[src/rtl/mod_synth_pkg.sv]
// Shared types and widths for the harmonic sequencer: FSM state encoding
// and the sample/time/fixed-point widths used on every port.
package mod_synth_pkg;
   localparam int SAMPLE_W = 32;
   localparam int TIME_W   = 64;
   localparam int FIX_FRAC = 14;

   typedef enum logic [1:0] {
      ST_IDLE  = 2'd0,
      ST_ISSUE = 2'd1,
      ST_WAIT  = 2'd2,
      ST_DONE  = 2'd3
   } state_t;
endpackage

[src/rtl/mod_sat_reduce.sv]
// Reduces the wide harmonic accumulator to one 32-bit sample. Wraps by default;
// saturates to the signed 32-bit range when MOD_HARMSEQ_SAT_EN is defined.
module mod_sat_reduce
   import mod_synth_pkg::*;
#(
   parameter int IN_W = 35
) (
   input  logic signed [IN_W-1:0]     din,
   output logic signed [SAMPLE_W-1:0] dout
);
`ifdef MOD_HARMSEQ_SAT_EN
   // In range only when every bit from the 32-bit sign position upward agrees.
   logic [IN_W-SAMPLE_W:0] top;
   assign top = din[IN_W-1:SAMPLE_W-1];

   always_comb begin
      dout = din[SAMPLE_W-1:0];
      if (!(&top || ~|top)) begin
         if (din[IN_W-1]) dout = {1'b1, {(SAMPLE_W-1){1'b0}}};
         else             dout = {1'b0, {(SAMPLE_W-1){1'b1}}};
      end
   end
`else
   logic unused_hi;
   assign unused_hi = ^din[IN_W-1:SAMPLE_W-1];
   assign dout      = din[SAMPLE_W-1:0];
`endif
endmodule

[src/rtl/mod_harmonic_sequencer.sv]
// Sequences the enabled harmonics of one sample through a shared sine+attenuator
// source and sums the results. Optional saturation: MOD_HARMSEQ_SAT_EN.
module mod_harmonic_sequencer
   import mod_synth_pkg::*;
#(
   parameter int NUM_HARMONICS  = 5,
   parameter int TIMEOUT_CYCLES = 255
) (
   input  logic                       i_clk,
   input  logic                       i_nrst,
   input  logic                       i_trigger,
   input  logic [TIME_W-1:0]          i_time,
   input  logic [31:0]                i_frequency,
   input  logic [31:0]                i_atten_harmonics [0:NUM_HARMONICS-1],
   input  logic [NUM_HARMONICS-1:0]   i_harmonic_en,
   output logic                       o_src_trigger,
   output logic [TIME_W-1:0]          o_src_time,
   output logic [31:0]                o_src_frequency,
   output logic [31:0]                o_src_atten,
   input  logic signed [SAMPLE_W-1:0] i_src_sample,
   input  logic                       i_src_ready,
   output logic signed [SAMPLE_W-1:0] o_sound,
   output logic                       o_ready,
   output logic                       o_busy,
   output logic                       o_overrun,
   output logic                       o_timeout,
   output state_t                     o_state
);
   localparam int HW    = (NUM_HARMONICS > 1) ? $clog2(NUM_HARMONICS) : 1;
   localparam int ACC_W = SAMPLE_W + $clog2(NUM_HARMONICS);
   localparam int CNT_W = $clog2(TIMEOUT_CYCLES + 1);

   // Source handshake: o_src_trigger is a one-cycle start while the src_* operands
   // are held; i_src_ready is a one-cycle result-valid pulse, honoured only in WAIT.
   state_t                   state;
   logic [HW-1:0]            cur_h;
   logic [CNT_W-1:0]         wait_cnt;
   logic signed [ACC_W-1:0]  acc;
   logic signed [ACC_W-1:0]  sample_ext;
   logic signed [SAMPLE_W-1:0] reduced;
   logic                     nxt_found;
   logic [HW-1:0]            nxt_h;

   assign sample_ext = ACC_W'(i_src_sample);
   assign o_busy     = (state != ST_IDLE);
   assign o_state    = state;

   // Lowest enabled harmonic above the current one, using the live mask.
   always_comb begin
      nxt_found = 1'b0;
      nxt_h     = '0;
      for (int k = NUM_HARMONICS - 1; k >= 0; k--) begin
         if (i_harmonic_en[k] && (state == ST_IDLE || k > int'(cur_h))) begin
            nxt_found = 1'b1;
            nxt_h     = HW'(k);
         end
      end
   end

   mod_sat_reduce #(.IN_W(ACC_W)) u_reduce (
      .din  (acc),
      .dout (reduced)
   );

   always_ff @(posedge i_clk or negedge i_nrst) begin
      if (!i_nrst) begin
         state           <= ST_IDLE;
         cur_h           <= '0;
         wait_cnt        <= '0;
         acc             <= '0;
         o_src_trigger   <= 1'b0;
         o_src_time      <= '0;
         o_src_frequency <= '0;
         o_src_atten     <= '0;
         o_sound         <= '0;
         o_ready         <= 1'b0;
         o_overrun       <= 1'b0;
         o_timeout       <= 1'b0;
      end else begin
         o_src_trigger <= 1'b0;
         o_ready       <= 1'b0;
         o_timeout     <= 1'b0;
         o_overrun     <= i_trigger && (state != ST_IDLE);

         // The next operands are registered on entry to ISSUE so the start pulse
         // and its operands appear together during the ISSUE cycle.
         if ((state == ST_IDLE && i_trigger) ||
             (state == ST_WAIT && (i_src_ready || wait_cnt == CNT_W'(TIMEOUT_CYCLES - 1)))) begin
            if (nxt_found) begin
               state           <= ST_ISSUE;
               cur_h           <= nxt_h;
               o_src_trigger   <= 1'b1;
               o_src_frequency <= i_frequency << nxt_h;
               o_src_atten     <= i_atten_harmonics[nxt_h];
            end else begin
               state <= ST_DONE;
            end
         end

         case (state)
            ST_IDLE: begin
               if (i_trigger) begin
                  o_src_time <= i_time;
                  acc        <= '0;
               end
            end
            ST_ISSUE: begin
               state    <= ST_WAIT;
               wait_cnt <= '0;
            end
            ST_WAIT: begin
               if (i_src_ready)                                  acc <= acc + sample_ext;
               else if (wait_cnt == CNT_W'(TIMEOUT_CYCLES - 1))  o_timeout <= 1'b1;
               else                                              wait_cnt <= wait_cnt + 1'b1;
            end
            ST_DONE: begin
               o_sound <= reduced;
               o_ready <= 1'b1;
               state   <= ST_IDLE;
            end
            default: state <= ST_IDLE;
         endcase
      end
   end
endmodule
[config.mk]
export PLATFORM = ihp-sg13g2
export DESIGN_NAME = mod_harmonic_sequencer
export DESIGN_NICKNAME = d
export VERILOG_FILES = /design/src/rtl/mod_synth_pkg.sv /design/src/rtl/mod_sat_reduce.sv /design/src/rtl/mod_harmonic_sequencer.sv
export SDC_FILE = /design/constraint.sdc
export NUM_CORES = 1
export LEC_CHECK = 0
export CAP_MARGIN = 20
export CORE_ASPECT_RATIO = 1.5
export CORE_MARGIN = 22
export CORE_UTILIZATION = 35
export CTS_BUF_LIST = sg13g2_buf_8
export CTS_CLUSTER_DIAMETER = 80
export DETAILED_ROUTE_END_ITERATION = 10
export DONT_BUFFER_PORTS = 1
export HOLD_SLACK_MARGIN = 0.12
export RECOVER_POWER = 50
export SETUP_SLACK_MARGIN = 0.3
export SLEW_MARGIN = 25
export SYNTH_ARGS = -nofsm -noshare
export SYNTH_HDL_FRONTEND = slang
export SYNTH_SLANG_ARGS = --single-unit
[constraint.sdc]
create_clock -name i_clk -period 1.9 [get_ports i_clk]
set_input_delay 0.19 -clock i_clk [delete_from_list [all_inputs] [get_ports i_clk]]
set_output_delay 0.19 -clock i_clk [all_outputs]
set_load 0.01 [all_outputs]
; ---- After elaboration in Yosys (flattened, before gate mapping)
; Cells that the tools add are included.
[totals]
reg_bits = 212
output_inout_bits = 167
elab_cells = 80
[classes]
n_addsub = 2
order_cmp = 5
n_eq_ne = 8
shift = 1
muxes = 28
n_bitwise = 1
n_reduce_logical = 23
[ops]
columns = cell, count
row1 = $bmux 32 s3, 1
row2 = $mux 35, 2
row3 = $pmux 35 s2, 1
row4 = $mux 32, 2
row5 = $add 35x32->35, 1
row6 = $shl 32x3->32, 1
row7 = $mux 8, 2
row8 = $pmux 8 s2, 1
row9 = $mux 3, 5
row10 = $mux 1, 11
row11 = $add 8x1->8 const B, 1
row12 = $eq 8x8->1 const B, 1
row13 = $logic_and 1x1->1, 8
row14 = $ne 2x2->1 const B, 4
row15 = $gt 2x3->1 const A, 2
row16 = $logic_or 1x1->1, 6
row17 = $reduce_and 3->1, 2
row18 = $reduce_bool 2->1, 3
row19 = $eq 2x2->1 const B, 2
row20 = $ge 4x4->1 const B, 1
row21 = $mux 2, 2
row22 = $not 3->4, 1
row23 = $pmux 2 s2, 1
row24 = $reduce_and 2->1, 2
row25 = other kinds (5), 5

; ---- Logic depth before layout (Yosys ltp)
; Gate-level depths: netlist (run 1).
[logic_depth]
ltp_word = 12
mapped_depth = 17
ltp_nobuf = 15

; ---- Cells and area by module
; Synthesis (run 1) repeated with hierarchy kept, for this count alone.
[hier_totals]
cells_unflattened = 1296
area_unflattened_um2 = 22537.3
[by_module_without_submodules]
columns = module, instances, cells_each, area_each_um2, seq_area_each_um2
row1 = mod_harmonic_sequencer, 1, 1264, 22305.0, 10385.6
row2 = mod_sat_reduce, 1, 32, 232.2, 0.0

; ---- Least setup slack after synthesis (run 1)
; No wires, ideal clock.
[synth_path]
kind = register to register
start = reg acc[9]
end = reg acc[31]
arrival_time_ps = 1861
required_time_ps = 1769
path_slack_ps = -92
stages_incl_launch_ff = 17
n_path_buf = 1
period_less_slack_ps = 1992
cell_sequence = dfrbpq_1 buf_16 o21ai_1 a221oi_1 o21ai_1 a22oi_1 o21ai_1 a21o_2 nand3_1 a221oi_1 a21o_2 nor3_2 nor3_2 o21ai_1 nand3_1 nand3b_1 nand4_1
[synth_between]
elab_chain_len = 3
[synth_rtl]
columns = item, line
row1 = from (decl), mod_harmonic_sequencer.sv:38  ; logic signed [ACC_W-1:0] acc;
row2 = from (signal assigned), mod_harmonic_sequencer.sv:112  ; if (i_src_ready) acc <= acc + sample_ext;
row3 = $add 35x32->35, mod_harmonic_sequencer.sv:112
row4 = $mux 35, mod_harmonic_sequencer.sv:112
row5 = $pmux 35 s2, mod_harmonic_sequencer.sv:100  ; case (state)
; Every way passes these cells. The select of a mux whose other input is x is not followed.
; A chain may end at the register's enable or synchronous reset.

; ---- Worst setup path in the final report (run 1)
[layout_path]
start = reg acc[0]
end = reg acc[3]
; The elaborated chain is that of the path after synthesis.

==> results.cfg, run 1 <==
[logic_synthesis]
yosysWarnings = 1
syn_avg_cell_area_sq_um = 17.3
synthTopCellsByCount = dfrbpq_1 (209), mux2_1 (164), o21ai_1 (162)
yosysMostFrequentCell = dfrbpq_1
synth_cell_types = 37
netlist_area_sq_um = 21500
syn_inst = 1244
synth_top_cell_by_area = dfrbpq_1
synth_area_leaders = dfrbpq_1 (48%), mux2_1 (14%), o21ai_1 (6.8%)
ys_ff_latch = 209
yosysTopAreaCellShare_pct = 47.7
synth.yosys.seq_area_share_pct = 47.7
syn_nets = 1541
synth_ff_type = dfrbpq_1

[sta]
relSlewSlack_pct = 89.2
maxSlewViolCount = 0
hold_violations = 0
rsz0062_at_grt = true
final.setup.worst_slack_ns = -0.414
skew_ns = 0.0103
drv_fanout = 0
worstMarginPinSlew_ns = 0.270
fin_crit_sh_pct = 122
max_clock_freq_mhz = 432
post-route-min-period_ns = 2.31
finalSetupViolCount = 18

[clock_tree]
clock_latency_ns = 0.28
clockBufferDepth = 3
cts_buffers = 38
cts.sinks = 209
cts.htree.levels = 3
clkTransAtPathRegs_ns = 0.04
cts_tree = done
cts-root-buf = buf_8

[pwr]
peakVddDrop_mv = 19.5
p_leak_nw = 2310
switching_share_pct = 30.2
p_clk_share_pct = 12.3
powerDensity_nw_per_um2 = 840
power.switching_w = 0.00725
seq_power_share_pct = 43.1
internal_power_w = 0.0168
p_comb_share_pct = 44.6

[placed_design]
preCtsSetupSlack_ns = -0.286
gp_congestion = 0.680
io_buffers = 0
dpl.hpwl_microns = 46000
placed_area_sq_um = 22300

[run_status]
violations = negative setup slack
status = finished with violations

[detailed_routing]
vias_per_cell = 6.74
first_pass_iters = 5
metal3_length_microns = 30500
vias = 11100
drtAntennaViolNets = 0
dr.first_iter.drc_count = 802
wire_per_inst_microns = 39.8
wirelength_metal2_microns = 31500
drc = 0
wirelength_microns = 65600
routed-wl-metal4_microns = 3480

[final_layout]
drive_gt1_share_pct = 17.5
final_cell_area_sq_um = 28600
final_util_pct = 46.8
nets = 1932
fill_cells = 3316
syn2layout_area_growth_pct = 33.1

[global_routing]
antenna_found_initial = 0
track_usage_pct = 9.36
grt_max_degree = 206
grt_pass1_wl_microns = 89500
grt_pass1_vias = 10700
overflow = 0

[worst_hold_path]
hp-class = in2async

[floorplanning]
die_w_microns = 246
die_y_microns = 347
design.portCount = 464
num_rows = 80
die_area_sq_um = 85500
start_util_pct = 35.1
tapCellCount = 0
core_sq_um = 61100

[critical_path]
cp-end-kind = flip-flop
reg2reg_depth = 24
r2r_slack_ns = -0.41
cp_data_arrival_time_ns = 2.46
crit_required_ns = 2.04
start_kind = flip-flop
r2r_start = acc[0]
crit_fanout = 4
reg2reg_to = acc[3]
worst-setup-path-type = reg2reg

[job]
max_cap_viol_count = 0
[metal layers]
metal	track usage [%]	share of wire [%]
Metal5	0	0.18
Metal4	0.359	5.3
Metal2	22.0	48
Metal3	15.7	47
[repair_timing]
action	CTS	global route
gates cloned	0	0
pin swaps	98	117
hold endpoints to repair	123	1
hold buffers	119	1
endpoints found under the setup margin	124	134
setup buffers	75	41
resized for setup	194	105
[power by group through the flow]
stage | Sequential [W] | Clock [W] | Combinational [W]
after floorplan | 0.00966 | 0 | 0.00529
after global placement | 0.0104 | 0 | 0.00680
after detailed placement | 0.0104 | 0 | 0.00696
after CTS | 0.0104 | 0.00296 | 0.00944
after global routing | 0.0106 | 0.00314 | 0.0114
final | 0.0104 | 0.00295 | 0.0107
[area by class of cell]
class	instances	area (sq um)	share of cell area (%)
multi-input combinational	874	10300	36.1
timing repair buffer	447	6550	22.9
clock buffer	44	1040	3.63
antenna	6	32.7	0.114
inverter	65	365	1.28
clock inverter	4	38.1	0.133
sequential	209	10300	35.9
[state kept, by name, summed over array words and instances (netlist names)]
signal	count
o_overrun	1
o_src_atten	32
o_timeout	1
o_state	2
o_src_trigger	1
cur_h	3
o_sound	32
o_ready	1
acc	32
o_src_time	64
wait_cnt	8
o_src_frequency	32
[critical path, stage by stage, from the launching register on]
cell and delay [ns]:
dfrbpq_2 0.19, buf_8 0.08, a21oi_2 0.05, o21ai_1 0.11, o21ai_1 0.16, buf_1 0.10
buf_1 0.06, buf_1 0.07, buf_1 0.06, buf_1 0.07, buf_1 0.07, buf_1 0.06
buf_1 0.06, buf_2 0.07, buf_2 0.07, buf_2 0.07, buf_2 0.07, buf_2 0.07
buf_2 0.08, buf_2 0.07, buf_2 0.07, nand2_2 0.05, xnor2_1 0.15, or3_1 0.19
o21ai_1 0.05
[logic make-up (layout without fill, tap and decap cells)]
family / after synthesis / after routing / share of synthesized area [%]
other: 0 / 6 / 0
AND/OR/NAND/NOR: 337 / 337 / 13.0
AO/OA/AOI/OAI: 324 / 324 / 15.3
buffers and inverters: 161 / 560 / 5.94
multiplexers: 172 / 172 / 15.3
flip-flops: 209 / 209 / 47.7
XOR/XNOR: 41 / 41 / 2.77
[stage by stage]
step	hold WS, ns	power, W	instances	setup TNS (ns)
finish	0.0562	0.0240	1649	-4.04
global route	0.120	0.0251	1643	-7.26
CTS	0.121	0.0228	1601	-2.56
detailed placement	0.253	0.0173	1359	-2.37
global placement	0.248	0.0172	1359	-1.62
floorplan	0.243	0.0150	1244	-0.202
[cell usage in the layout (no fill, tap or decap), types with 29 or more instances in the layout]
| cell type | Yosys | routed |
|---|---|---|
| dfrbpq_1 | 209 | 202 |
| buf_1 | 75 | 194 |
| o21ai_1 | 162 | 162 |
| mux2_1 | 164 | 160 |
| nand2_1 | 155 | 127 |
| dlygate4sd3_1 | 0 | 120 |
| buf_8 | 5 | 66 |
| inv_1 | 63 | 60 |
| buf_2 | 7 | 51 |
| buf_16 | 2 | 43 |
| a21oi_1 | 66 | 39 |
| a22oi_1 | 38 | 38 |
| nor2_1 | 50 | 37 |
| nand2b_1 | 37 | 34 |
| a221oi_1 | 31 | 31 |
| a21oi_2 | 3 | 30 |
| xnor2_1 | 29 | 29 |
[worst max-delay path by stage]
stage	startpoint	end	slack, ns	cells after the start
after global placement	i_src_sample[0]	acc[24]	-0.23	15
final	acc[0]	acc[3]	-0.41	24
after detailed placement	i_src_sample[0]	acc[24]	-0.29	15
after global routing	acc[0]	acc[3]	-0.54	24
after floorplan	acc[9]	acc[24]	-0.07	16
after CTS	acc[9]	acc[31]	-0.26	16
No activity file was read; power rests on OpenSTA's default activity.
==> run 2: changes to the inputs <==
--- a/config.mk
+++ b/config.mk
@@ -5,8 +5,9 @@
 export SDC_FILE = /design/constraint.sdc
 export NUM_CORES = 1
 export LEC_CHECK = 0
+export ABC_AREA = 1
 export CAP_MARGIN = 20
-export CORE_ASPECT_RATIO = 1.5
+export CORE_ASPECT_RATIO = 1.75
 export CORE_MARGIN = 22
 export CORE_UTILIZATION = 35
 export CTS_BUF_LIST = sg13g2_buf_8
==> run 2 against run 1 <==
The flow still finishes with violations (negative setup slack). Global-route usage up 0.66 points. Count of clock-buffer cells in the layout down 11. Via count up 14%. Worst hold slack worse by 0.011 ns. First-iteration DRC count up 35%. Sequential power about the same. Critical path depth up 8. Critical endpoint is now acc[2].
==> results.cfg, run 2 <==
[critical_path]
crit_required_ns = 2.04
reg2reg_depth = 32
path_common_cell = buf_1
cp_data_arrival_time_ns = 2.55
slowest_delay_ns = 0.19
crit_fanout = 3
cp_slowest_cell = dfrbpq_2
reg2reg_to = acc[2]
r2r_start = acc[1]
r2r_slack_ns = -0.51
worst-setup-path-type = reg2reg
cp-end-kind = flip-flop
start_kind = flip-flop

[final_layout]
largest_reg_flops = 64
layout_commonest_cell = buf_1
top_register = o_src_time
multi_input_area_sq_um = 9520
syn2layout_area_growth_pct = 42.6
fill_cells = 3079
nets = 2228
seq_area_sq_um = 10200
drive_gt1_share_pct = 20.2
final_util_pct = 50.4
layoutNonFillerInstCount = 1933
most-common-layout-cells = buf_1 (263), dfrbpq_1 (205), nand2_1 (183)
diodes = 0

[global_routing]
grt_pass1_vias = 11900
grt_pass1_wl_microns = 95100
grt_max_degree = 204
track_usage_pct = 10.0
overflow = 0
antenna_found_initial = 0

[floorplanning]
core_sq_um = 59400
die_y_microns = 368
die_w_microns = 229
design.portCount = 464
die_area_sq_um = 84300
tapCellCount = 0
start_util_pct = 35.3
num_rows = 85

[sta]
final.setup.worst_slack_ns = -0.514
maxSlewViolCount = 0
finalSetupViolCount = 72
post-route-min-period_ns = 2.41
max_clock_freq_mhz = 414
drv_fanout = 0
fin_crit_sh_pct = 127
worstMarginPinSlew_ns = 0.282
relSlewSlack_pct = 88.7
setup_tns_ns = -9.96
hold_violations = 0
skew_ns = 0.0140
rsz0062_at_grt = true

[pwr]
powerDensity_nw_per_um2 = 850
totalPowerFinal_w = 0.0254
p_leak_nw = 2150
peakVddDrop_mv = 15.4

[clock_tree]
cts_tree = done
clock_latency_ns = 0.28
cts.sinks = 209
cts.htree.levels = 2
clockBufferDepth = 3
cts_buffers = 33
clkTransAtPathRegs_ns = 0.04
cts-root-buf = buf_8

[detailed_routing]
dr.first_iter.drc_count = 1079
wire_per_inst_microns = 37.0
wirelength_microns = 71600
vias_per_cell = 6.53
drtAntennaViolNets = 0
first_pass_iters = 5
vias = 12600
drc = 0

[logic_synthesis]
synth_cell_types = 29
yosysMostFrequentCell = dfrbpq_1
syn_inst = 1391
synth_top_cell_by_area = dfrbpq_1
synthTopCellsByCount = dfrbpq_1 (209), nand2_1 (208), inv_1 (174)
yosysTopAreaCellShare_pct = 48.8
syn_avg_cell_area_sq_um = 15.1
ys_ff_latch = 209
synth_ff_type = dfrbpq_1
netlist_area_sq_um = 21000
synth_area_leaders = dfrbpq_1 (49%), mux2_1 (9.2%), nand2_1 (7.2%)
syn_nets = 1688
synth.yosys.seq_area_share_pct = 48.8
yosysWarnings = 1

[run_status]
violations = negative setup slack
status = finished with violations

[worst_hold_path]
hp-class = in2async

[placed_design]
gp_congestion = 0.677
dpl.hpwl_microns = 43900
placedCellCount = 1532
io_buffers = 0

[job]
max_cap_viol_count = 0
==> run 2: cell count changes after synthesis, moves of 33 or more <==
cell,change
nand2_1,+53
nor2_1,+52
inv_1,+111
nand3_1,+63
nand2_2,+47
a21oi_1,+33
mux2_1,-58
==> run 2: logic make-up (layout without fill, tap and decap cells) <==
| group | count (synthesis) | count (layout) | share of synthesized area [%] |
|---|---|---|---|
| multiplexers | 106 | 106 | 9.17 |
| AO/OA/AOI/OAI | 322 | 322 | 14.8 |
| AND/OR/NAND/NOR | 488 | 488 | 19.1 |
| buffers and inverters | 262 | 804 | 7.80 |
| XOR/XNOR | 4 | 4 | 0.277 |
| flip-flops | 209 | 209 | 48.8 |
==> run 2: area by class of cell <==
cell class | count | share of cell area (%)
timing repair buffer | 575 | 27.3
multi-input combinational | 920 | 31.8
clock buffer | 33 | 2.60
inverter | 192 | 3.86
clock inverter | 4 | 0.133
sequential | 209 | 34.2
==> run 2: report_power, final <==
part	switching, W	internal [W]	total [W]
sequential	0.00147	0.00884	0.0103
combinational	0.00577	0.00690	0.0127
clock	0.00115	0.00130	0.00245
==> run 2: worst max-delay path: cells and delay by family, from the launching register on <==
family | cells | cell delay [ns]
buf+inv | 27 | 1.79
flops | 1 | 0.19
simple gates | 3 | 0.17
compound gates | 2 | 0.12
==> run 2: worst max path at each step <==
stage | slack (ns) | from | to | cells past startpoint
floorplan | -0.15 | acc[0] | acc[31] | 35
global placement | -0.29 | i_src_sample[1] | acc[31] | 36
detailed placement | -0.34 | acc[1] | acc[31] | 35
CTS | -0.32 | acc[0] | acc[31] | 36
global route | -0.71 | acc[1] | acc[10] | 30
finish | -0.51 | acc[1] | acc[2] | 32
==> run 2: metrics by stage <==
stage	worst slack [ns]	hold slack, ns	area, sq um
CTS	-0.325	0.103	28400
global route	-0.714	0.127	29900
floorplan	-0.152	0.246	21100
finish	-0.514	0.0451	29900
detailed placement	-0.340	0.257	22300
global placement	-0.292	0.256	22200
==> run 2: repair_timing <==
action                     CTS  global route
pin swaps                   92            78
gates resized for setup    234           156
hold endpoints to repair   101             8
setup buffers              188            36
setup endpoints to repair  124           128
hold buffers               134             6
==> run 2: metal layers <==
metal,part of all wire [%],GRT usage [%],wire (microns)
Metal2,43,22.6,31000
Metal3,46,16.6,32600
Metal4,11,1.40,7610
Metal5,0.51,0.196,366
